Note: the PDK is modified. The flow below ran on IHP SG13G2 with a modified .lib file, in which the cells' delays, pin capacitances and power were randomly rescaled. The results are therefore not those of the original IHP SG13G2. The other PDK files (.lef, .gds, wire RC) are unchanged.

==> config.mk <==
export PLATFORM = ihp-sg13g2
export DESIGN_NAME = bresenham_line_flat
export DESIGN_NICKNAME = d
export VERILOG_FILES = /design/src/rtl/bresenham_line_if.sv /design/src/rtl/bresenham_line.sv /design/src/flat_wrapper.sv
export SDC_FILE = /design/constraint.sdc
export NUM_CORES = 1
export LEC_CHECK = 0
export ABC_AREA = 1
export BUFFER_PORTS_ARGS = -buffer_cell sg13g2_buf_2
export CORE_UTILIZATION = 40
export CTS_CLUSTER_DIAMETER = 40
export DETAILED_ROUTE_END_ITERATION = 10
export LIB_FILES = /design/modified/sg13g2_stdcell_typ_1p20V_25C.lib
export SLEW_MARGIN = 25
export SYNTH_ARGS = -nofsm -noshare
export SYNTH_HDL_FRONTEND = slang
export SYNTH_SLANG_ARGS = --single-unit
==> constraint.sdc <==
create_clock -name clk -period 3.75 [get_ports clk]
set_clock_uncertainty 0.15 [all_clocks]
set_input_delay 0.5625 -clock clk [delete_from_list [all_inputs] [get_ports clk]]
set_output_delay 0.5625 -clock clk [all_outputs]
set_load 0.005 [all_outputs]
==> src/rtl/bresenham_line_if.sv <==
// rtl/bresenham_line_if.sv - line request and pixel stream bundle for bresenham_line
interface bresenham_line_if #(
    parameter int COORD_W = 10
);
    typedef struct packed {
        logic [COORD_W-1:0] x;
        logic [COORD_W-1:0] y;
    } point_t;

    logic   start;
    point_t p;
    point_t q;
    point_t pixel;
    logic   pixel_valid;
    logic   pixel_ready;
    logic   busy;
    logic   done;

    modport master (
        output start, p, q, pixel_ready,
        input  pixel, pixel_valid, busy, done
    );

    modport slave (
        input  start, p, q, pixel_ready,
        output pixel, pixel_valid, busy, done
    );
endinterface

==> src/rtl/bresenham_line.sv <==
// rtl/bresenham_line.sv - Bresenham line walker emitting one pixel per accepted handshake
module bresenham_line #(
    parameter int COORD_W = 10
) (
    input logic           clk,
    input logic           n_rst,
    bresenham_line_if.slave bus
);
    localparam int EW = COORD_W + 2;
    localparam logic [COORD_W-1:0] ONE = COORD_W'(1);

    typedef enum logic [1:0] {IDLE, SETUP, PLOT, DONE} state_t;

    state_t               state;
    logic [COORD_W-1:0]   cx, cy, ex, ey;
    logic signed [EW-1:0] dx, dy, err;
    logic                 sx_neg, sy_neg;
    logic                 pixel_valid_r, busy_r, done_r;

    logic [EW-1:0]        abs_dx, abs_dy;
    logic signed [EW:0]   e2, dx_ext, dy_ext;
    logic                 step_x, step_y, at_end;
    logic signed [EW-1:0] err_next;

    assign abs_dx = (cx < ex) ? {2'b00, ex - cx} : {2'b00, cx - ex};
    assign abs_dy = (cy < ey) ? {2'b00, ey - cy} : {2'b00, cy - ey};

    // Both step decisions use the pre-update error so diagonal moves happen in one cycle.
    assign e2       = {err, 1'b0};
    assign dx_ext   = {dx[EW-1], dx};
    assign dy_ext   = {dy[EW-1], dy};
    assign step_x   = (e2 >= dy_ext);
    assign step_y   = (e2 <= dx_ext);
    assign err_next = err + (step_x ? dy : '0) + (step_y ? dx : '0);
    assign at_end   = (cx == ex) && (cy == ey);

    always_ff @(posedge clk or negedge n_rst) begin
        if (!n_rst) begin
            state         <= IDLE;
            cx            <= '0;
            cy            <= '0;
            ex            <= '0;
            ey            <= '0;
            dx            <= '0;
            dy            <= '0;
            err           <= '0;
            sx_neg        <= 1'b0;
            sy_neg        <= 1'b0;
            pixel_valid_r <= 1'b0;
            busy_r        <= 1'b0;
            done_r        <= 1'b0;
        end else begin
            case (state)
                IDLE: begin
                    if (bus.start) begin
                        cx     <= bus.p.x;
                        cy     <= bus.p.y;
                        ex     <= bus.q.x;
                        ey     <= bus.q.y;
                        busy_r <= 1'b1;
                        state  <= SETUP;
                    end
                end
                SETUP: begin
                    dx            <= $signed(abs_dx);
                    dy            <= -$signed(abs_dy);
                    err           <= $signed(abs_dx) - $signed(abs_dy);
                    sx_neg        <= !(cx < ex);
                    sy_neg        <= !(cy < ey);
                    pixel_valid_r <= 1'b1;
                    state         <= PLOT;
                end
                PLOT: begin
                    if (bus.pixel_ready) begin
                        if (at_end) begin
                            pixel_valid_r <= 1'b0;
                            done_r        <= 1'b1;
                            state         <= DONE;
                        end else begin
                            err <= err_next;
                            if (step_x) cx <= sx_neg ? cx - ONE : cx + ONE;
                            if (step_y) cy <= sy_neg ? cy - ONE : cy + ONE;
                        end
                    end
                end
                DONE: begin
                    done_r <= 1'b0;
                    busy_r <= 1'b0;
                    state  <= IDLE;
                end
                default: state <= IDLE;
            endcase
        end
    end

    assign bus.pixel       = {cx, cy};
    assign bus.pixel_valid = pixel_valid_r;
    assign bus.busy        = busy_r;
    assign bus.done        = done_r;
endmodule
==> src/flat_wrapper.sv <==
// flat-port wrapper written by rule: the top's interface ports become plain ports
module bresenham_line_flat 
#(
    parameter int COORD_W = 10
)
  (clk, n_rst, bus_start, bus_p, bus_q, bus_pixel_ready, bus_pixel, bus_pixel_valid, bus_busy, bus_done);
  bresenham_line_if #(.COORD_W(COORD_W)) bus_i ();
  input logic clk;
  input logic n_rst;
  input wire logic [$bits(bus_i.start)-1:0] bus_start;
  input wire logic [$bits(bus_i.p)-1:0] bus_p;
  input wire logic [$bits(bus_i.q)-1:0] bus_q;
  input wire logic [$bits(bus_i.pixel_ready)-1:0] bus_pixel_ready;
  output wire logic [$bits(bus_i.pixel)-1:0] bus_pixel;
  output wire logic [$bits(bus_i.pixel_valid)-1:0] bus_pixel_valid;
  output wire logic [$bits(bus_i.busy)-1:0] bus_busy;
  output wire logic [$bits(bus_i.done)-1:0] bus_done;
  assign bus_i.start = bus_start;
  assign bus_i.p = bus_p;
  assign bus_i.q = bus_q;
  assign bus_i.pixel_ready = bus_pixel_ready;
  assign bus_pixel = bus_i.pixel;
  assign bus_pixel_valid = bus_i.pixel_valid;
  assign bus_busy = bus_i.busy;
  assign bus_done = bus_i.done;
  bresenham_line #(.COORD_W(COORD_W)) u_core (.clk(clk), .n_rst(n_rst), .bus(bus_i));
endmodule
==> ihp-sg13g2_excerpts/config.mk <==
# From ihp-sg13g2/config.mk (excerpt)
# The design's config.mk overrides what is set with ?=.
export DONT_USE_CELLS += \
sg13g2_lgcp_1 \
sg13g2_sighold \
sg13g2_slgcp_1 \
sg13g2_dfrbp_2
export MIN_ROUTING_LAYER    ?= Metal2
export MAX_ROUTING_LAYER    ?= Metal5
==> ihp-sg13g2_excerpts/tech.lef <==
# From ihp-sg13g2/lef/sg13g2_tech.lef (excerpt)
LAYER Metal1
  TYPE ROUTING ;
  DIRECTION HORIZONTAL ;
  PITCH 0.42 ;
  WIDTH 0.16 ;
END Metal1
LAYER Metal2
  TYPE ROUTING ;
  DIRECTION VERTICAL ;
  PITCH 0.48 ;
  WIDTH 0.20 ;
END Metal2
LAYER Metal3
  TYPE ROUTING ;
  DIRECTION HORIZONTAL ;
  PITCH 0.42 ;
  WIDTH 0.20 ;
END Metal3
LAYER Metal4
  TYPE ROUTING ;
  DIRECTION VERTICAL ;
  PITCH 0.48 ;
  WIDTH 0.20 ;
END Metal4
LAYER Metal5
  TYPE ROUTING ;
  DIRECTION HORIZONTAL ;
  PITCH 0.42 ;
  WIDTH 0.20 ;
END Metal5
# From ihp-sg13g2/lef/sg13g2_stdcell.lef (excerpt)
SITE CoreSite
  CLASS CORE ;
  SIZE 0.48 BY 3.78 ;
END CoreSite
==> ihp-sg13g2_excerpts/setRC.tcl <==
# From ihp-sg13g2/setRC.tcl (excerpt)
# kohm/um and pF/um, for estimates until the routed wires are extracted.
set_layer_rc -layer Metal2 -resistance 2.53519E-03 -capacitance 1.69121E-04
set_layer_rc -layer Metal3 -resistance 1.54329E-03 -capacitance 1.82832E-04
set_layer_rc -layer Metal4 -resistance 6.31424E-04 -capacitance 1.66454E-04
set_layer_rc -layer Metal5 -resistance 6.84051E-04 -capacitance 8.57431E-05
set_wire_rc -signal -resistance 2.07259E-03 -capacitance 1.73072E-04
set_wire_rc -clock -resistance 2.48603E-03 -capacitance 1.44812E-04
==> ihp-sg13g2_excerpts/modified/cells.lib <==
/* Modified .lib (not the original IHP SG13G2 values) */
/* An excerpt, not the whole library; the values are the modified ones that the flow read. Cells:
   for some kinds of gate, the type with the most total area after synthesis of run 1. Some cells of
   the worst setup path after layout of run 1 are included. Delay tables are given for some arcs of
   that path, cut to the rows and columns near its slews and loads. Of an arc's conditions, only
   those that set its delay on the path are kept. Further tables are examples, with their first few
   index points only. Other cells, attributes and tables are omitted. */
/* /design/modified/sg13g2_stdcell_typ_1p20V_25C.lib (modified) */
library (sg13g2_stdcell_typ_1p20V_25C) {
  delay_model : table_lookup;
  capacitive_load_unit (1,pf);
  leakage_power_unit : "1pW";
  time_unit : "1ns";
  voltage_unit : "1V";
  nom_voltage : 1.2;
  power_lut_template (POWER_7x7ds1) {
    variable_1 : input_transition_time;
    variable_2 : total_output_net_capacitance;
  }
  lu_table_template (TIMING_DELAY_7x7ds1) {
    variable_1 : input_net_transition;
    variable_2 : total_output_net_capacitance;
  }
  power_lut_template (passive_POWER_7x1ds1) {
    variable_1 : input_transition_time;
  }
  cell (sg13g2_a21oi_1) {
    area : 9.072;
    cell_leakage_power : 161.413;
    pin (Y) {
      direction : "output";
      function : "!((A1*A2)+B1)";
    }
    pin (A1) {
      direction : "input";
      capacitance : 0.00340573;
    }
    pin (A2) {
      direction : "input";
      capacitance : 0.00344592;
    }
    pin (B1) {
      direction : "input";
      capacitance : 0.00325247;
    }
  }
  cell (sg13g2_a21oi_2) {
    area : 14.5152;
    pin (Y) {
      direction : "output";
      function : "!((A1*A2)+B1)";
      timing () {
        related_pin : "B1";
        timing_sense : negative_unate;
        timing_type : combinational;
        when : "(A1 * !A2)";
        cell_rise (TIMING_DELAY_7x7ds1) {
          index_1 ("0.174, 0.3294, 0.6408");
          index_2 ("0.0468, 0.078");
          values ( \
            "0.349796, 0.480183", \
            "0.434361, 0.576912", \
            "0.56371, 0.73836" \
          );
        }
      }
    }
    pin (A1) {
      direction : "input";
      capacitance : 0.00656874;
    }
    pin (A2) {
      direction : "input";
      capacitance : 0.00687072;
    }
    pin (B1) {
      direction : "input";
      capacitance : 0.00637332;
    }
  }
  cell (sg13g2_and2_1) {
    area : 9.072;
    cell_leakage_power : 165.132;
    pin (X) {
      direction : "output";
      function : "(A*B)";
      timing () {
        related_pin : "A";
        timing_sense : positive_unate;
        timing_type : combinational;
        cell_rise (TIMING_DELAY_7x7ds1) {
          index_1 ("0.0186, 0.0966");
          index_2 ("0.001, 0.0234");
          values ( \
            "0.0696124, 0.141836", \
            "0.103412, 0.176657" \
          );
        }
      }
    }
    pin (A) {
      direction : "input";
      capacitance : 0.00203405;
    }
    pin (B) {
      direction : "input";
      capacitance : 0.0020289;
    }
  }
  cell (sg13g2_buf_8) {
    area : 23.5872;
    cell_leakage_power : 1253.77;
    pin (X) {
      direction : "output";
      function : "A";
      timing () {
        related_pin : "A";
        timing_sense : positive_unate;
        timing_type : combinational;
        cell_rise (TIMING_DELAY_7x7ds1) {
          index_1 ("0.174, 0.3294, 0.6408");
          index_2 ("0.001, 0.1872, 0.312");
          values ( \
            "0.197521, 0.324408, 0.39726", \
            "0.256919, 0.391259, 0.463522", \
            "0.338816, 0.489115, 0.560203" \
          );
        }
      }
    }
    pin (A) {
      direction : "input";
      capacitance : 0.0071096;
    }
  }
  cell (sg13g2_dfrbpq_1) {
    area : 48.9888;
    cell_leakage_power : 627.935;
    pin (Q) {
      direction : "output";
      function : "IQ";
      timing () {
        related_pin : "CLK";
        timing_sense : non_unate;
        timing_type : rising_edge;
        cell_fall (TIMING_DELAY_7x7ds1) {
          index_1 ("0.0186, 0.0966");
          index_2 ("0.001, 0.0234, 0.039");
          values ( \
            "0.145028, 0.196571, 0.229107", \
            "0.18038, 0.232042, 0.264707" \
          );
        }
      }
    }
    pin (CLK) {
      direction : "input";
      capacitance : 0.00329592;
      internal_power () {
        rise_power (passive_POWER_7x1ds1) {
          index_1 ("0.0186, 0.0966");
          values ( \
            "0.00839557, 0.00810198" \
          );
        }
      }
    }
    pin (D) {
      direction : "input";
      capacitance : 0.00168935;
    }
    pin (RESET_B) {
      direction : "input";
      capacitance : 0.00605313;
    }
    ff (IQ,IQN) {
      clear : "RESET_B'";
      clocked_on : "CLK";
      next_state : "D";
    }
  }
  cell (sg13g2_inv_1) {
    area : 5.4432;
    cell_leakage_power : 118.446;
    pin (Y) {
      direction : "output";
      function : "!(A)";
    }
    pin (A) {
      direction : "input";
      capacitance : 0.00252336;
    }
  }
  cell (sg13g2_inv_2) {
    area : 7.2576;
    pin (Y) {
      direction : "output";
      function : "!(A)";
      timing () {
        related_pin : "A";
        timing_sense : negative_unate;
        timing_type : combinational;
        cell_rise (TIMING_DELAY_7x7ds1) {
          index_1 ("0.0186, 0.0966");
          index_2 ("0.001, 0.0468");
          values ( \
            "0.0262862, 0.123924", \
            "0.0494853, 0.186273" \
          );
        }
      }
    }
    pin (A) {
      direction : "input";
      capacitance : 0.00499389;
    }
  }
  cell (sg13g2_mux2_1) {
    area : 18.144;
    cell_leakage_power : 544.409;
    pin (X) {
      direction : "output";
      function : "(!S*A0)+(S*A1)";
      timing () {
        related_pin : "A0";
        timing_sense : positive_unate;
        timing_type : combinational;
        cell_rise (TIMING_DELAY_7x7ds1) {
          index_1 ("0.0186, 0.0966, 0.174");
          index_2 ("0.001, 0.0234");
          values ( \
            "0.0886492, 0.167891", \
            "0.128499, 0.208114", \
            "0.155616, 0.236233" \
          );
        }
      }
    }
    pin (A0) {
      direction : "input";
      capacitance : 0.00272494;
    }
    pin (A1) {
      direction : "input";
      capacitance : 0.00282692;
    }
    pin (S) {
      direction : "input";
      capacitance : 0.0049493;
    }
  }
  cell (sg13g2_nand2_1) {
    area : 7.2576;
    cell_leakage_power : 188.49;
    pin (Y) {
      direction : "output";
      function : "!(A*B)";
      internal_power () {
        related_pin : "B";
        rise_power (POWER_7x7ds1) {
          index_1 ("0.0186, 0.0966");
          index_2 ("0.001, 0.0234");
          values ( \
            "0.0013427, 0.00144426", \
            "0.0012377, 0.00135056" \
          );
        }
      }
    }
    pin (A) {
      direction : "input";
      capacitance : 0.00282821;
    }
    pin (B) {
      direction : "input";
      capacitance : 0.00291856;
    }
  }
  cell (sg13g2_nand2_2) {
    area : 10.8864;
    pin (Y) {
      direction : "output";
      function : "!(A*B)";
      timing () {
        related_pin : "B";
        timing_sense : negative_unate;
        timing_type : combinational;
        cell_rise (TIMING_DELAY_7x7ds1) {
          index_1 ("0.0186, 0.0966, 0.174");
          index_2 ("0.001, 0.0468");
          values ( \
            "0.0334733, 0.122842", \
            "0.0663309, 0.181565", \
            "0.0832312, 0.228543" \
          );
        }
      }
    }
    pin (A) {
      direction : "input";
      capacitance : 0.00547979;
    }
    pin (B) {
      direction : "input";
      capacitance : 0.00559887;
    }
  }
  cell (sg13g2_nor2_1) {
    area : 7.2576;
    cell_leakage_power : 182.432;
    pin (Y) {
      direction : "output";
      function : "!(A+B)";
      internal_power () {
        related_pin : "B";
        rise_power (POWER_7x7ds1) {
          index_1 ("0.0186, 0.0966, 0.174");
          index_2 ("0.001, 0.0234, 0.039");
          values ( \
            "0.00246908, 0.0029309, 0.00293367", \
            "0.00237688, 0.00265092, 0.00269018", \
            "0.0025472, 0.00262647, 0.00264752" \
          );
        }
      }
    }
    pin (A) {
      direction : "input";
      capacitance : 0.00279743;
    }
    pin (B) {
      direction : "input";
      capacitance : 0.00268554;
    }
  }
  cell (sg13g2_nor2b_2) {
    area : 12.7008;
    pin (Y) {
      direction : "output";
      function : "!(A+!B_N)";
      timing () {
        related_pin : "A";
        timing_sense : negative_unate;
        timing_type : combinational;
        cell_fall (TIMING_DELAY_7x7ds1) {
          index_1 ("0.0186, 0.0966, 0.174");
          index_2 ("0.001, 0.0468, 0.078");
          values ( \
            "0.0266694, 0.101362, 0.149347", \
            "0.052263, 0.162808, 0.214697", \
            "0.0657303, 0.209016, 0.269655" \
          );
        }
      }
    }
    pin (A) {
      direction : "input";
      capacitance : 0.00521792;
    }
    pin (B_N) {
      direction : "input";
      capacitance : 0.00246603;
    }
  }
  cell (sg13g2_o21ai_1) {
    area : 9.072;
    cell_leakage_power : 158.3;
    pin (Y) {
      direction : "output";
      function : "!((A1+A2)*B1)";
      timing () {
        related_pin : "A2";
        timing_sense : negative_unate;
        timing_type : combinational;
        cell_rise (TIMING_DELAY_7x7ds1) {
          index_1 ("0.0186, 0.0966");
          index_2 ("0.001, 0.0234, 0.039");
          values ( \
            "0.0947438, 0.35051, 0.524452", \
            "0.142394, 0.408227, 0.58274" \
          );
        }
      }
    }
    pin (A1) {
      direction : "input";
      capacitance : 0.00377614;
    }
    pin (A2) {
      direction : "input";
      capacitance : 0.00374147;
    }
    pin (B1) {
      direction : "input";
      capacitance : 0.00359479;
    }
  }
  cell (sg13g2_or2_1) {
    area : 9.072;
    cell_leakage_power : 125.236;
    pin (X) {
      direction : "output";
      function : "(A+B)";
      timing () {
        related_pin : "A";
        timing_sense : positive_unate;
        timing_type : combinational;
        cell_rise (TIMING_DELAY_7x7ds1) {
          index_1 ("0.0186, 0.0966");
          index_2 ("0.001, 0.0234, 0.039");
          values ( \
            "0.0586214, 0.127235, 0.172405", \
            "0.0972716, 0.166429, 0.211655" \
          );
        }
      }
    }
    pin (A) {
      direction : "input";
      capacitance : 0.00234531;
    }
    pin (B) {
      direction : "input";
      capacitance : 0.00218226;
    }
  }
  cell (sg13g2_xnor2_1) {
    area : 14.5152;
    cell_leakage_power : 239.563;
    pin (Y) {
      direction : "output";
      function : "!(A^B)";
      timing () {
        related_pin : "A";
        timing_sense : non_unate;
        timing_type : combinational;
        cell_fall (TIMING_DELAY_7x7ds1) {
          index_1 ("0.0186, 0.0966, 0.174");
          index_2 ("0.001, 0.0234");
          values ( \
            "0.0479602, 0.142268", \
            "0.0763849, 0.178728", \
            "0.0949824, 0.210283" \
          );
        }
      }
    }
    pin (A) {
      direction : "input";
      capacitance : 0.00455365;
    }
    pin (B) {
      direction : "input";
      capacitance : 0.00412153;
    }
  }
}
# results with the modified .lib
### Word-level counts from Yosys, hierarchy flattened

Index checks and enable logic that the tools add are counted.
Widths: inputs -> output; s select.

| storage, ports and cells | value |
|---|---|
| register bits | 81 |
| output and inout port bits | 23 |
| word-level logic and storage cells | 87 |

| operators by class | value |
|---|---|
| $add $sub $neg | 12 |
| $lt $le $gt $ge | 4 |
| equal/unequal tests | 11 |
| mux-type cells | 31 |
| reduce and logical (&&, ||, !) cells | 16 |

Operators by type and width:

| operator | count |
|---|---|
| $mux 10 | 13 |
| $pmux 10 s2 | 2 |
| $sub 10x10->10 | 4 |
| $mux 12 | 3 |
| $add 12x12->12 | 2 |
| $pmux 12 s2 | 1 |
| $add 10x1->10 const B | 2 |
| $eq 10x10->1 | 2 |
| $lt 10x10->1 | 2 |
| $sub 10x1->10 const B | 2 |
| $ge 13x12->1 | 1 |
| $le 13x11->1 | 1 |
| $neg 12->12 | 1 |
| $reduce_and 3->1 | 4 |
| $sub 10x10->11 | 1 |
| $reduce_and 5->1 | 2 |
| $pmux 2 s4 | 1 |
| $reduce_bool 2->1 | 4 |
| $mux 2 | 3 |
| $ne 2x1->1 const B | 3 |
| $ne 2x2->1 const B | 3 |
| $pmux 1 s2 | 3 |
| $mux 1 | 5 |
| $eq 2x2->1 const B | 2 |
| 5 further kinds | 7 |

### Depth between registers and ports, before layout

Gate-level depths: netlist of run 1.

| logic depth | value |
|---|---|
| depth after elaboration | 7 |
| depth in mapped cells | 34 |
| mapped depth without buffers | 34 |

### Worst setup path before layout of run 1

No wires, ideal clock.

| timing path | value |
|---|---|
| path kind | reg2reg |
| start point | reg u_core.cy[3] |
| end point | reg u_core.cx[7] |
| library setup time | 0.126 ns |
| arrival | 3.372 ns |
| setup slack | 0.102 ns |
| cell stages (with the launch flop) | 32 |
| path through | dfrbpq_1 -> buf_16 -> inv_8 -> nor2_2 -> nor2_2 -> nand2_2 -> o21ai_1 -> nand2_2 -> nand2_2 -> nand2_2 -> nand2_2 -> nand2_2 -> nand2_2 -> buf_8 -> o21ai_1 -> nand2_2 -> xnor2_1 -> nor2b_2 -> inv_4 -> nor2_2 -> nand2_2 -> nor2_2 -> nand2_2 -> nor2b_2 -> nand2_2 -> nor2b_2 -> nand2_2 -> nand3_1 -> a21oi_2 -> buf_8 -> nand2_2 -> o21ai_1 |

RTL lines:

| item | RTL line | source |
|---|---|---|
| from (decl) | bresenham_line.sv:15 | `logic [COORD_W-1:0] cx, cy, ex, ey;` |
| from (signal assigned) | bresenham_line.sv:57 | `cy <= bus.p.y;` |
| from (signal assigned) | bresenham_line.sv:82 | `if (step_y) cy <= sy_neg ? cy - ONE : cy + ONE;` |
| to (signal assigned) | bresenham_line.sv:56 | `cx <= bus.p.x;` |
| to (signal assigned) | bresenham_line.sv:81 | `if (step_x) cx <= sx_neg ? cx - ONE : cx + ONE;` |
| to (decl) | bresenham_line.sv:15 |  |

### Worst setup path in the final report of run 1

| timing path | value |
|---|---|
| start point | reg u_core.cy[1] |
| end point | reg u_core.cy[0] |

| on the way | value |
|---|---|
| longest elaborated chain between the ends | 4 |

RTL lines:

| item | RTL line | source |
|---|---|---|
| $eq 10x10->1 | bresenham_line.sv:35 | `assign at_end = (cx == ex) && (cy == ey);` |
| $logic_and 1x1->1 | bresenham_line.sv:35 |  |
| $ne 2x2->1 (no line) | n/a |  |
| $reduce_and 5->1 (no line) | n/a |  |

No other way between the ends.
A chain may end at the register's enable or synchronous reset.

### Cells and area after synthesis of run 1, for the excerpt's cell types

Cells by type:

| cell | count | area (um^2) |
|---|---|---|
| dfrbpq_1 | 80 | 3,919.1 |
| nand2_1 | 166 | 1,204.8 |
| nor2_1 | 143 | 1,037.8 |
| a21oi_1 | 95 | 861.8 |
| o21ai_1 | 92 | 834.6 |
| inv_1 | 119 | 647.7 |
| xnor2_1 | 41 | 595.1 |
| nand2_2 | 41 | 446.3 |
| mux2_1 | 17 | 308.4 |
| buf_8 | 9 | 212.3 |
| and2_1 | 12 | 108.9 |
| inv_2 | 12 | 87.1 |
| a21oi_2 | 4 | 58.1 |
| nor2b_2 | 3 | 38.1 |
| or2_1 | 3 | 27.2 |
| other types (18) | 199 | 2,088.0 |
| total | 1,036 | 12,475.4 |

### Slew, load and delay along the final worst setup path of run 1

With extracted wires. A load is pins plus wire; the timer also models wire resistance, so a delay can differ from the table's value at that load.

| start of the path | value |
|---|---|
| path kind | reg2reg |
| clock arrival at the launching flip-flop | 0.4985 ns |

Arcs:

| cell | pins | edge in and out | wire delay to the input (ns) | input transition (ns) | load (pF) | cell delay (ns) |
|---|---|---|---|---|---|---|
| dfrbpq_1 | CLK -> Q | rise -> fall | 0.0000 | 0.0535 | 0.0116 | 0.1851 |
| inv_2 | A -> Y | fall -> rise | 0.0002 | 0.0413 | 0.0136 | 0.0629 |
| nand2_2 | A -> Y | rise -> fall | 0.0001 | 0.0551 | 0.0209 | 0.1161 |
| a21oi_2 | A1 -> Y | fall -> rise | 0.0003 | 0.1046 | 0.0107 | 0.1409 |
| o21ai_1 | A2 -> Y | rise -> fall | 0.0001 | 0.1074 | 0.0107 | 0.1805 |
| nand2_2 | B -> Y | fall -> rise | 0.0001 | 0.1307 | 0.0062 | 0.0883 |
| nand2_2 | A -> Y | rise -> fall | 0.0000 | 0.0625 | 0.0112 | 0.0876 |
| nand2_2 | A -> Y | fall -> rise | 0.0001 | 0.0687 | 0.0065 | 0.0572 |
| nand2_2 | A -> Y | rise -> fall | 0.0001 | 0.0489 | 0.0139 | 0.0903 |
| nand2_2 | A -> Y | fall -> rise | 0.0001 | 0.0824 | 0.0062 | 0.0618 |
| nand2_2 | A -> Y | rise -> fall | 0.0000 | 0.0474 | 0.0289 | 0.1376 |
| nand2_2 | A -> Y | fall -> rise | 0.0003 | 0.1372 | 0.0083 | 0.0816 |
| (+4 left out) | n/a | n/a | n/a | n/a | n/a | n/a |
| o21ai_1 | A2 -> Y | fall -> rise | 0.0000 | 0.0491 | 0.0052 | 0.1626 |
| xnor2_1 | A -> Y | rise -> fall | 0.0000 | 0.1462 | 0.0133 | 0.1490 |
| nand2_2 | B -> Y | fall -> rise | 0.0002 | 0.1028 | 0.0111 | 0.0935 |
| nor2b_2 | A -> Y | rise -> fall | 0.0001 | 0.0674 | 0.0110 | 0.0638 |
| nand2_2 | B -> Y | fall -> rise | 0.0001 | 0.0473 | 0.0108 | 0.0666 |
| nor2b_2 | A -> Y | rise -> fall | 0.0001 | 0.0561 | 0.0080 | 0.0531 |
| nand2_2 | A -> Y | fall -> rise | 0.0000 | 0.0411 | 0.0124 | 0.0599 |
| nand3_1 | A -> Y | rise -> fall | 0.0001 | 0.0848 | 0.0153 | 0.2155 |
| a21oi_2 | B1 -> Y | fall -> rise | 0.0001 | 0.2041 | 0.0474 | 0.3672 |
| buf_8 | A -> X | rise -> rise | 0.0026 | 0.3278 | 0.0261 | 0.2744 |
| nand2_2 | A -> Y | rise -> fall | 0.0001 | 0.0670 | 0.0047 | 0.0679 |
| o21ai_1 | B1 -> Y | fall -> rise | 0.0000 | 0.0580 | 0.0065 | 0.0965 |

| end of the path | value |
|---|---|
| arrival | 4.0760 ns |
| required time | 3.9538 ns |
| setup slack | -0.1222 ns |

# results with the modified .lib
==> results.sh, run 1 <==
export IMPL_cts_tree="done"
export IMPL_clk_pin_slew_ps=50
export IMPL_die_x_um=211.6
export IMPL_finalHoldViolations=0
export IMPL_status="complete, but fails checks"
export IMPL_syn_to_final_growth_pct=26.93
export IMPL_fp_dieArea_um2=44780
export IMPL_violations="max-fanout violations, negative setup slack"
export IMPL_first_pass_iters=4
export IMPL_design_core_area_um2=30630
export IMPL_drv_fanout=1
export IMPL_finalSetupViolCount=20
export IMPL_via_per_inst=5.387
export IMPL_nWellTaps=0
export IMPL_worst_pin_slew_ps=562.3
export IMPL_min_period_over_period=1.033
export IMPL_pin_count=67
export IMPL_drt_iter0_markers=292
export IMPL_synth_avg_cell_area_um2=12.04
export IMPL_grt_pass1_wl_um=41580
export IMPL_period_needed_ps=3872
export IMPL_postPlaceCellArea_um2=14030
export IMPL_cts_path_max_buffers=2
export IMPL_numPortBuffers=66
export IMPL_ys_warn_count=1
export IMPL_grt_ovfl_total=0
export IMPL_num_antenna_cells=0
export IMPL_cp_slowest_cell="a21oi_2"
export IMPL_totalWireLength_um=26820
export IMPL_cpMostUsedCell="nand2_2"
export IMPL_worstPathArrival_ps=4080
export IMPL_floorplan_initialDensity=0.4073
export IMPL_clock_fmax_mhz=258.3
export IMPL_grt_max_degree=17
export IMPL_slew_viol_final=0
export IMPL_cp_max_fo=7
export IMPL_ys_ff_latch=80
export IMPL_r2r_end="u_core.cy[0]"
export IMPL_vias=7288
export IMPL_drc_errors=0
export IMPL_design_area_um2=15840
export IMPL_hpwl_um=21510
export IMPL_critPathTopFamily="simple AND/OR/NAND/NOR gates"
export IMPL_clock_latency_ps=500
export IMPL_synth_top_cell_area_share=0.3141
export IMPL_rsz0062_at_grt="true"
export IMPL_ys_types=33
export IMPL_path_depth=27
export IMPL_rows=46
export IMPL_crit_end="u_core.cy[0]"
export IMPL_drt_antenna_violating_nets=0
export IMPL_mappedNetlistNets=1080
export IMPL_yosysSeqAreaShare=0.3141
export IMPL_netlist_instances=1036
export IMPL_setup_ws_ps=-122.2
export IMPL_cts_max_level=4
export IMPL_wl_per_cell_um=19.82
export IMPL_rr_worst_depth=27
export IMPL_clkSinkCount=80
export IMPL_synthTopCellsByArea="dfrbpq_1, nand2_1, nor2_1"
export IMPL_worst_setup_path_end_kind="register"
export IMPL_slowest_delay_ps=370
export IMPL_worstSetupPathType="reg2reg"
export IMPL_grt_pass1_vias=6924
export IMPL_startpoint="u_core.cy[1]"
export IMPL_cap_viol_max_count=0
export IMPL_r2r_setup_slack_ps=-120
export IMPL_grt_usage=0.07920
export IMPL_gp_congestion=0.5095
export IMPL_die_height_um=211.6
export IMPL_layout_commonest_cell="buf_1"
export IMPL_final_cell_mix="buf_1, nand2_1, nor2_1"
export IMPL_drive_above_1_share=0.2010
export IMPL_start_kind="register"
export IMPL_antenna_found_initial=0
export IMPL_cts_buffers=17
export IMPL_max_slew_margin=0.7757
export IMPL_setup_tns_ps=-1471
export IMPL_fillCellCount=1881
export IMPL_layout_core_utilization=0.5170
export IMPL_worstPathRequired_ps=3950
export IMPL_r2r_start="u_core.cy[1]"
export IMPL_crit_buf_inv=3
export IMPL_synth_largest_area_cell="dfrbpq_1"
export IMPL_worstHoldPathType="in2reg"
export IMPL_final_nets=1399
export IMPL_clock_root_buffer="buf_8"
export IMPL_syn_area_um2=12480
[how the worst min path moves through the flow]
| stage | start | endpoint | depth (start not counted) |
|---|---|---|---|
| after floorplan | u_core.state[0] | u_core.state[0] | 1 |
| after global placement | u_core.state[0] | u_core.state[0] | 1 |
| after detailed placement | u_core.state[0] | u_core.state[0] | 1 |
| after CTS | bus_q[4] | u_core.ey[4] | 2 |
| after global routing | bus_q[4] | u_core.ey[4] | 2 |
| final | bus_q[4] | u_core.ey[4] | 2 |
[repair_timing]
action	4_1_cts	5_1_grt
setup buffers	46	38
resized for setup	34	87
hold buffers	0	0
pin swaps	14	48
endpoints found under the setup margin	23	36
[cells in the mapped netlist, drive strengths merged]
cell type  count
o21ai         92
nor2         159
nand3         43
a21o           2
nor2b         24
and3           4
or2            3
xnor2         41
mux2          17
xor2          27
buf           33
a22oi         11
nand2        207
nor4           2
nand2b        27
nand4          5
inv          136
nand3b         5
nor3           7
dfrbpq        80
and2          12
a21oi         99
[layer usage]
metal   global-route usage  wire length (µm)
Metal2              0.1979             14250
Metal3              0.1256             11420
Metal4           0.0009886              1150
Metal5                   0                 0
[registers in the layout, summed over array words and instances, names as in the netlist]
name / cells
u_core.bus.busy: 1
u_core.bus.done: 1
u_core.bus.pixel_valid: 1
u_core.cx: 10
u_core.cy: 10
u_core.dx: 10
u_core.dy: 11
u_core.err: 12
u_core.ex: 10
u_core.ey: 10
u_core.state: 2
u_core.sx_neg: 1
u_core.sy_neg: 1
[cell families (layout without fill, tap and decap cells)]
logic type / count (synthesis) / in the layout / synth area share
muxes: 17 / 17 / 0.02472
and+or+nand+nor: 498 / 498 / 0.3300
buffers and inverters: 169 / 486 / 0.09977
DFF: 80 / 80 / 0.3141
AOI/OAI and AO/OA: 204 / 204 / 0.1522
xor gates and xnor gates: 68 / 68 / 0.07912
[layout make-up]
class	count	area (µm²)	area share
clock buffers	17	749.3	0.04732
repair buffers	333	2754	0.1739
inverters	136	832.8	0.05259
multi-input cells	787	7562	0.4775
flip-flops and latches	80	3937	0.2486
[stage by stage]
stage          setup slack (ps)  hold WS [ps]  cells
2_1_floorplan             102.2         110.9   1036
3_3_place_gp             -51.60         128.1   1261
3_5_place_dp             -141.5         135.5   1261
4_1_cts                  -41.99         123.9   1324
5_1_grt                  -414.3         101.9   1353
6_report                 -122.2         155.0   1353
Power of run 1 is left out: the tool's default activity adds up to more than one toggle a clock period on the data nets, which glitch-free logic cannot reach.
==> run 2, diff against run 1 <==
==> constraint.sdc (replaced) <==
create_clock -name clk -period 3.45 [get_ports clk]
set_clock_uncertainty 0.15 [all_clocks]
set_input_delay 0.5175 -clock clk [delete_from_list [all_inputs] [get_ports clk]]
set_output_delay 0.5175 -clock clk [all_outputs]
set_load 0.005 [all_outputs]
# results with the modified .lib
==> run 2 against run 1 <==
  * The run still ends with max-fanout violations, negative setup slack unresolved
  * Utilization is 1.6 points higher
  * Worst hold slack worse by 34 ps
  * Final area grew 3.0%
  * First-iteration DRC count increased by 36%
  * Setup slack worse by 480 ps
  * Via count grew 5.1%
  * Die area unchanged
  * Critical path depth rose by 3
  * Routed wire length increased by 4.5%
  * Flip-flop and latch count unchanged
  * Cell count grew 6.3%
  * Critical path type unchanged
  * Critical endpoint is now u_core.cy[7]
  * Largest cell class unchanged
==> results.sh, run 2 (synthesis gave the netlist of run 1 again) <==
export IMPL_design_core_area_um2=30630
export IMPL_cap_viol_max_count=0
export IMPL_crit_buf_inv=5
export IMPL_holdPathStages=2
export IMPL_clock_root_buffer="buf_8"
export IMPL_cpMostUsedCell="nand2_2"
export IMPL_cp_slowest_cell="o21ai_1"
export IMPL_rsz0062_at_grt="true"
export IMPL_largest_register_ffs=12
export IMPL_r2r_setup_slack_ps=-600
export IMPL_max_slew_margin=0.8250
export IMPL_finalSetupViolCount=35
export IMPL_num_antenna_cells=0
export IMPL_worst_setup_path_end_kind="register"
export IMPL_largest_register="u_core.err"
export IMPL_worstPathArrival_ps=4250
export IMPL_whs_endpoint="u_core.ex[9]"
export IMPL_pin_count=67
export IMPL_drive_above_1_share=0.1495
export IMPL_start_kind="register"
export IMPL_grt_usage=0.08439
export IMPL_totalWireLength_um=28040
export IMPL_numPortBuffers=66
export IMPL_slowest_delay_ps=270
export IMPL_worstSetupPathType="reg2reg"
export IMPL_wl_per_cell_um=19.50
export IMPL_drc_errors=0
export IMPL_gp_congestion=0.5344
export IMPL_r2r_start="u_core.cy[1]"
export IMPL_period_needed_ps=4051
export IMPL_cts_path_max_buffers=2
export IMPL_drt_antenna_violating_nets=0
export IMPL_layout_commonest_cell="buf_1"
export IMPL_fp_dieArea_um2=44780
export IMPL_rows=46
export IMPL_grt_pass1_vias=7706
export IMPL_rr_worst_depth=30
export IMPL_slew_viol_final=0
export IMPL_grt_pass1_wl_um=45210
export IMPL_hpwl_um=22440
export IMPL_die_x_um=211.6
export IMPL_final_nets=1469
export IMPL_path_depth=30
export IMPL_worstHoldPathType="in2reg"
export IMPL_drt_iter0_markers=397
export IMPL_cts_buffers=17
export IMPL_vias=7659
export IMPL_cts_max_level=4
export IMPL_antenna_found_initial=0
export IMPL_grt_ovfl_total=0
export IMPL_clock_fmax_mhz=246.9
export IMPL_first_pass_iters=4
export IMPL_pre_cts_ws_ps=-763.9
export IMPL_hold_buffers=0
export IMPL_cts_tree="done"
export IMPL_clock_latency_ps=500
export IMPL_largestRegisters="u_core.err: 12 flops, u_core.dy: 11 flops"
export IMPL_nWellTaps=0
export IMPL_setup_tns_ps=-18130
export IMPL_design_area_um2=16310
export IMPL_min_period_over_period=1.174
export IMPL_setup_ws_ps=-600.7
export IMPL_final_cell_mix="buf_1, nand2_1, nor2_1"
export IMPL_via_per_inst=5.326
export IMPL_die_height_um=211.6
export IMPL_critPathTopFamily="simple AND/OR/NAND/NOR gates"
export IMPL_syn_to_final_growth_pct=30.76
export IMPL_r2r_end="u_core.cy[7]"
export IMPL_worstPathRequired_ps=3650
export IMPL_floorplan_initialDensity=0.4073
export IMPL_status="complete, but fails checks"
export IMPL_postPlaceCellArea_um2=14850
export IMPL_worst_pin_slew_ps=438.9
export IMPL_clk_pin_slew_ps=50
export IMPL_min_delay_start="bus_q[19]"
export IMPL_clkSinkCount=80
export IMPL_grt_max_degree=17
export IMPL_finalHoldViolations=0
export IMPL_drv_fanout=1
export IMPL_violations="max-fanout violations, negative setup slack"
export IMPL_cp_max_fo=6
run 2: cell count changes in the layout (fill, tap and decap cells not counted), moves of 8 or more:
cell / delta
buf_1: +92
nand2_1: +21
nand2_2: -21
a21oi_1: +8
a21oi_2: -8
nor2_1: +8
nor2_2: -8
run 2: final cells by class:
cell class	count	area, µm²
Clock buffer	32	858.2
Fill cell	1829	14320
Inverter	136	812.9
Multi-Input combinational cell	787	7415
Sequential cell	80	3926
Timing Repair Buffer	403	3300
run 2: worst max path at each step:
| stage | startpoint | end | slack [ps] |
|---|---|---|---|
| floorplan | u_core.cy[3] | u_core.cx[7] | -140 |
| global placement | u_core.ey[3] | u_core.cy[7] | -740 |
| detailed placement | u_core.ey[3] | u_core.cy[7] | -760 |
| CTS | u_core.cy[2] | u_core.cx[6] | -540 |
| global route | u_core.cy[2] | u_core.cy[2] | -970 |
| finish | u_core.cy[1] | u_core.cy[7] | -600 |
run 2: routing by layer:
layer	wire, µm	track usage	vias to the layer above
Metal3	12140	0.1358	158
Metal1	-	-	4148
Metal2	14840	0.2091	3353
Metal5	0	0	-
Metal4	1050	0.0001977	0
run 2: through the flow:
stage	hold WS, ps	std cells	utilization
finish	121.4	1438	0.5326
global route	58.13	1438	0.5326
CTS	95.41	1437	0.5271
detailed placement	130.7	1370	0.4847
global placement	136.3	1370	0.4847
floorplan	110.9	1036	-
run 2: what timing repair did:
item,CTS,global route
endpoints found under the hold margin,0,0
gates resized for setup,22,32
endpoints found under the setup margin,34,42
pin swaps,7,25
setup buffers,35,13
Power of run 2 is left out for the same reason.
==> run 3, diff against run 2 <==
--- a/config.mk
+++ b/config.mk
@@ -11,6 +11,7 @@
 export CTS_CLUSTER_DIAMETER = 40
 export DETAILED_ROUTE_END_ITERATION = 10
 export LIB_FILES = /design/modified/sg13g2_stdcell_typ_1p20V_25C.lib
+export RECOVER_POWER = 50
 export SLEW_MARGIN = 25
 export SYNTH_ARGS = -nofsm -noshare
 export SYNTH_HDL_FRONTEND = slang
# results with the modified .lib
==> run 3 against run 2 <==
  * The run still ends with max-fanout violations, negative setup slack unresolved
  * Cell count unchanged
  * Register-to-register slack about the same
  * Count of clock-buffer cells in the layout unchanged
  * Flip-flop and latch count unchanged
  * Global-route usage did not move
  * Setup slack improved by 5.7 ps
  * Critical path type unchanged
  * Largest cell class unchanged
  * Highest routed layer unchanged
==> results.sh, run 3 (synthesis gave the netlist of run 1 again) <==
export IMPL_r2r_start="u_core.cy[1]"
export IMPL_slew_viol_final=0
export IMPL_die_x_um=211.6
export IMPL_clock_fmax_mhz=247.2
export IMPL_via_per_inst=5.332
export IMPL_hpwl_um=22440
export IMPL_drt_iter0_markers=375
export IMPL_worstSetupPathType="reg2reg"
export IMPL_first_pass_iters=4
export IMPL_syn_to_final_growth_pct=30.72
export IMPL_cts_tree="done"
export IMPL_slowest_delay_ps=270
export IMPL_design_area_um2=16310
export IMPL_layout_core_utilization=0.5324
export IMPL_min_delay_start="bus_q[19]"
export IMPL_pre_cts_ws_ps=-763.9
export IMPL_drc_errors=0
export IMPL_largest_register="u_core.err"
export IMPL_layout_commonest_cell="buf_1"
export IMPL_worst_setup_path_end_kind="register"
export IMPL_worstHoldPathType="in2reg"
export IMPL_die_height_um=211.6
export IMPL_fillCellCount=1830
export IMPL_drt_antenna_violating_nets=0
export IMPL_grt_pass1_vias=7706
export IMPL_drv_fanout=1
export IMPL_violations="max-fanout violations, negative setup slack"
export IMPL_clkSinkCount=80
export IMPL_rows=46
export IMPL_grt_usage=0.08439
export IMPL_num_antenna_cells=0
export IMPL_postPlaceCellArea_um2=14850
export IMPL_worst_pin_slew_ps=439.2
export IMPL_hold_buffers=0
export IMPL_largestRegisters="u_core.err: 12 flops, u_core.dy: 11 flops"
export IMPL_pin_count=67
export IMPL_antenna_found_initial=0
export IMPL_fp_dieArea_um2=44780
export IMPL_period_needed_ps=4045
export IMPL_rr_worst_depth=30
export IMPL_clk_pin_slew_ps=50
export IMPL_cts_max_level=4
export IMPL_start_kind="register"
export IMPL_gp_congestion=0.5344
export IMPL_largest_register_ffs=12
export IMPL_cpMostUsedCell="nand2_2"
export IMPL_holdPathStages=2
export IMPL_setup_ws_ps=-595.0
export IMPL_cts_path_max_buffers=2
export IMPL_cts_buffers=17
export IMPL_totalWireLength_um=28020
export IMPL_cp_max_fo=6
export IMPL_final_nets=1469
export IMPL_cp_slowest_cell="o21ai_1"
export IMPL_drive_above_1_share=0.1474
export IMPL_wl_per_cell_um=19.48
export IMPL_finalSetupViolCount=35
export IMPL_min_period_over_period=1.172
export IMPL_status="complete, but fails checks"
export IMPL_numPortBuffers=66
export IMPL_worstPathRequired_ps=3650
export IMPL_r2r_end="u_core.cy[7]"
export IMPL_grt_pass1_wl_um=45210
export IMPL_nWellTaps=0
export IMPL_final_cell_mix="buf_1, nand2_1, nor2_1"
export IMPL_floorplan_initialDensity=0.4073
export IMPL_grt_ovfl_total=0
export IMPL_rsz0062_at_grt="true"
export IMPL_whs_endpoint="u_core.ex[9]"
export IMPL_clock_root_buffer="buf_8"
export IMPL_design_core_area_um2=30630
export IMPL_max_slew_margin=0.8248
export IMPL_vias=7668
export IMPL_clock_latency_ps=500
export IMPL_finalHoldViolations=0
export IMPL_worstPathArrival_ps=4250
export IMPL_wl_metal3_um=12120
export IMPL_r2r_setup_slack_ps=-600
export IMPL_wl_metal4_um=1077
export IMPL_grt_max_degree=17
export IMPL_cap_viol_max_count=0
export IMPL_drt_metal2_wl_um=14820
-- run 3: cell count changes in the layout (fill, tap and decap cells not counted) --
cell,previous run,this run
buf_1,335,338
buf_2,72,69
-- run 3: how the worst max path moves through the flow --
stage / slack (ps) / depth (start not counted) / to / start
floorplan: -140 / 31 / u_core.cx[7] / u_core.cy[3]
global placement: -740 / 27 / u_core.cy[7] / u_core.ey[3]
detailed placement: -760 / 27 / u_core.cy[7] / u_core.ey[3]
CTS: -540 / 26 / u_core.cx[6] / u_core.cy[2]
global route: -970 / 31 / u_core.cy[2] / u_core.cy[2]
finish: -600 / 30 / u_core.cy[7] / u_core.cy[1]
-- run 3: through the flow --
step / setup TNS, ps / hold slack (ps) / instances
4_1_cts: -16860 / 95.41 / 1437
3_5_place_dp: -17540 / 130.7 / 1370
2_1_floorplan: -2769 / 110.9 / 1036
5_1_grt: -30840 / 58.13 / 1438
6_report: -17930 / 121.4 / 1438
3_3_place_gp: -17160 / 136.3 / 1370
-- run 3: final cells by class --
class | count | area, µm² | share of cell area
Clock buffer | 32 | 858.2 | 0.05263
Timing Repair Buffer | 403 | 3295 | 0.2020
Inverter | 136 | 812.9 | 0.04984
Sequential cell | 80 | 3926 | 0.2408
Multi-Input combinational cell | 787 | 7415 | 0.4547
-- run 3: critical path, delay by kind of cell, from the launching register on --
family,cells,cell delay (ps)
AO/OA/AOI/OAI,5,740
XOR/XNOR,1,140
buffers and inverters,5,680
flip-flops,1,190
AND/OR/NAND/NOR,19,1980
-- run 3: timing repair --
| item | 4_1_cts | 5_1_grt |
|---|---|---|
| setup endpoints to repair | 34 | 42 |
| setup buffers | 35 | 13 |
| gates resized for setup | 22 | 32 |
| pin swaps | 7 | 25 |
| endpoints found under the hold margin | 0 | 0 |
-- run 3: per-layer routing --
| metal | vias up | part of all wire | GRT usage |
|---|---|---|---|
| Metal1 | 4148 | - | - |
| Metal2 | 3352 | 0.53 | 0.2091 |
| Metal3 | 168 | 0.43 | 0.1358 |
| Metal4 | 0 | 0.038 | 0.0001977 |
| Metal5 | - | 0 | 0 |
Power of run 3 is left out for the same reason.
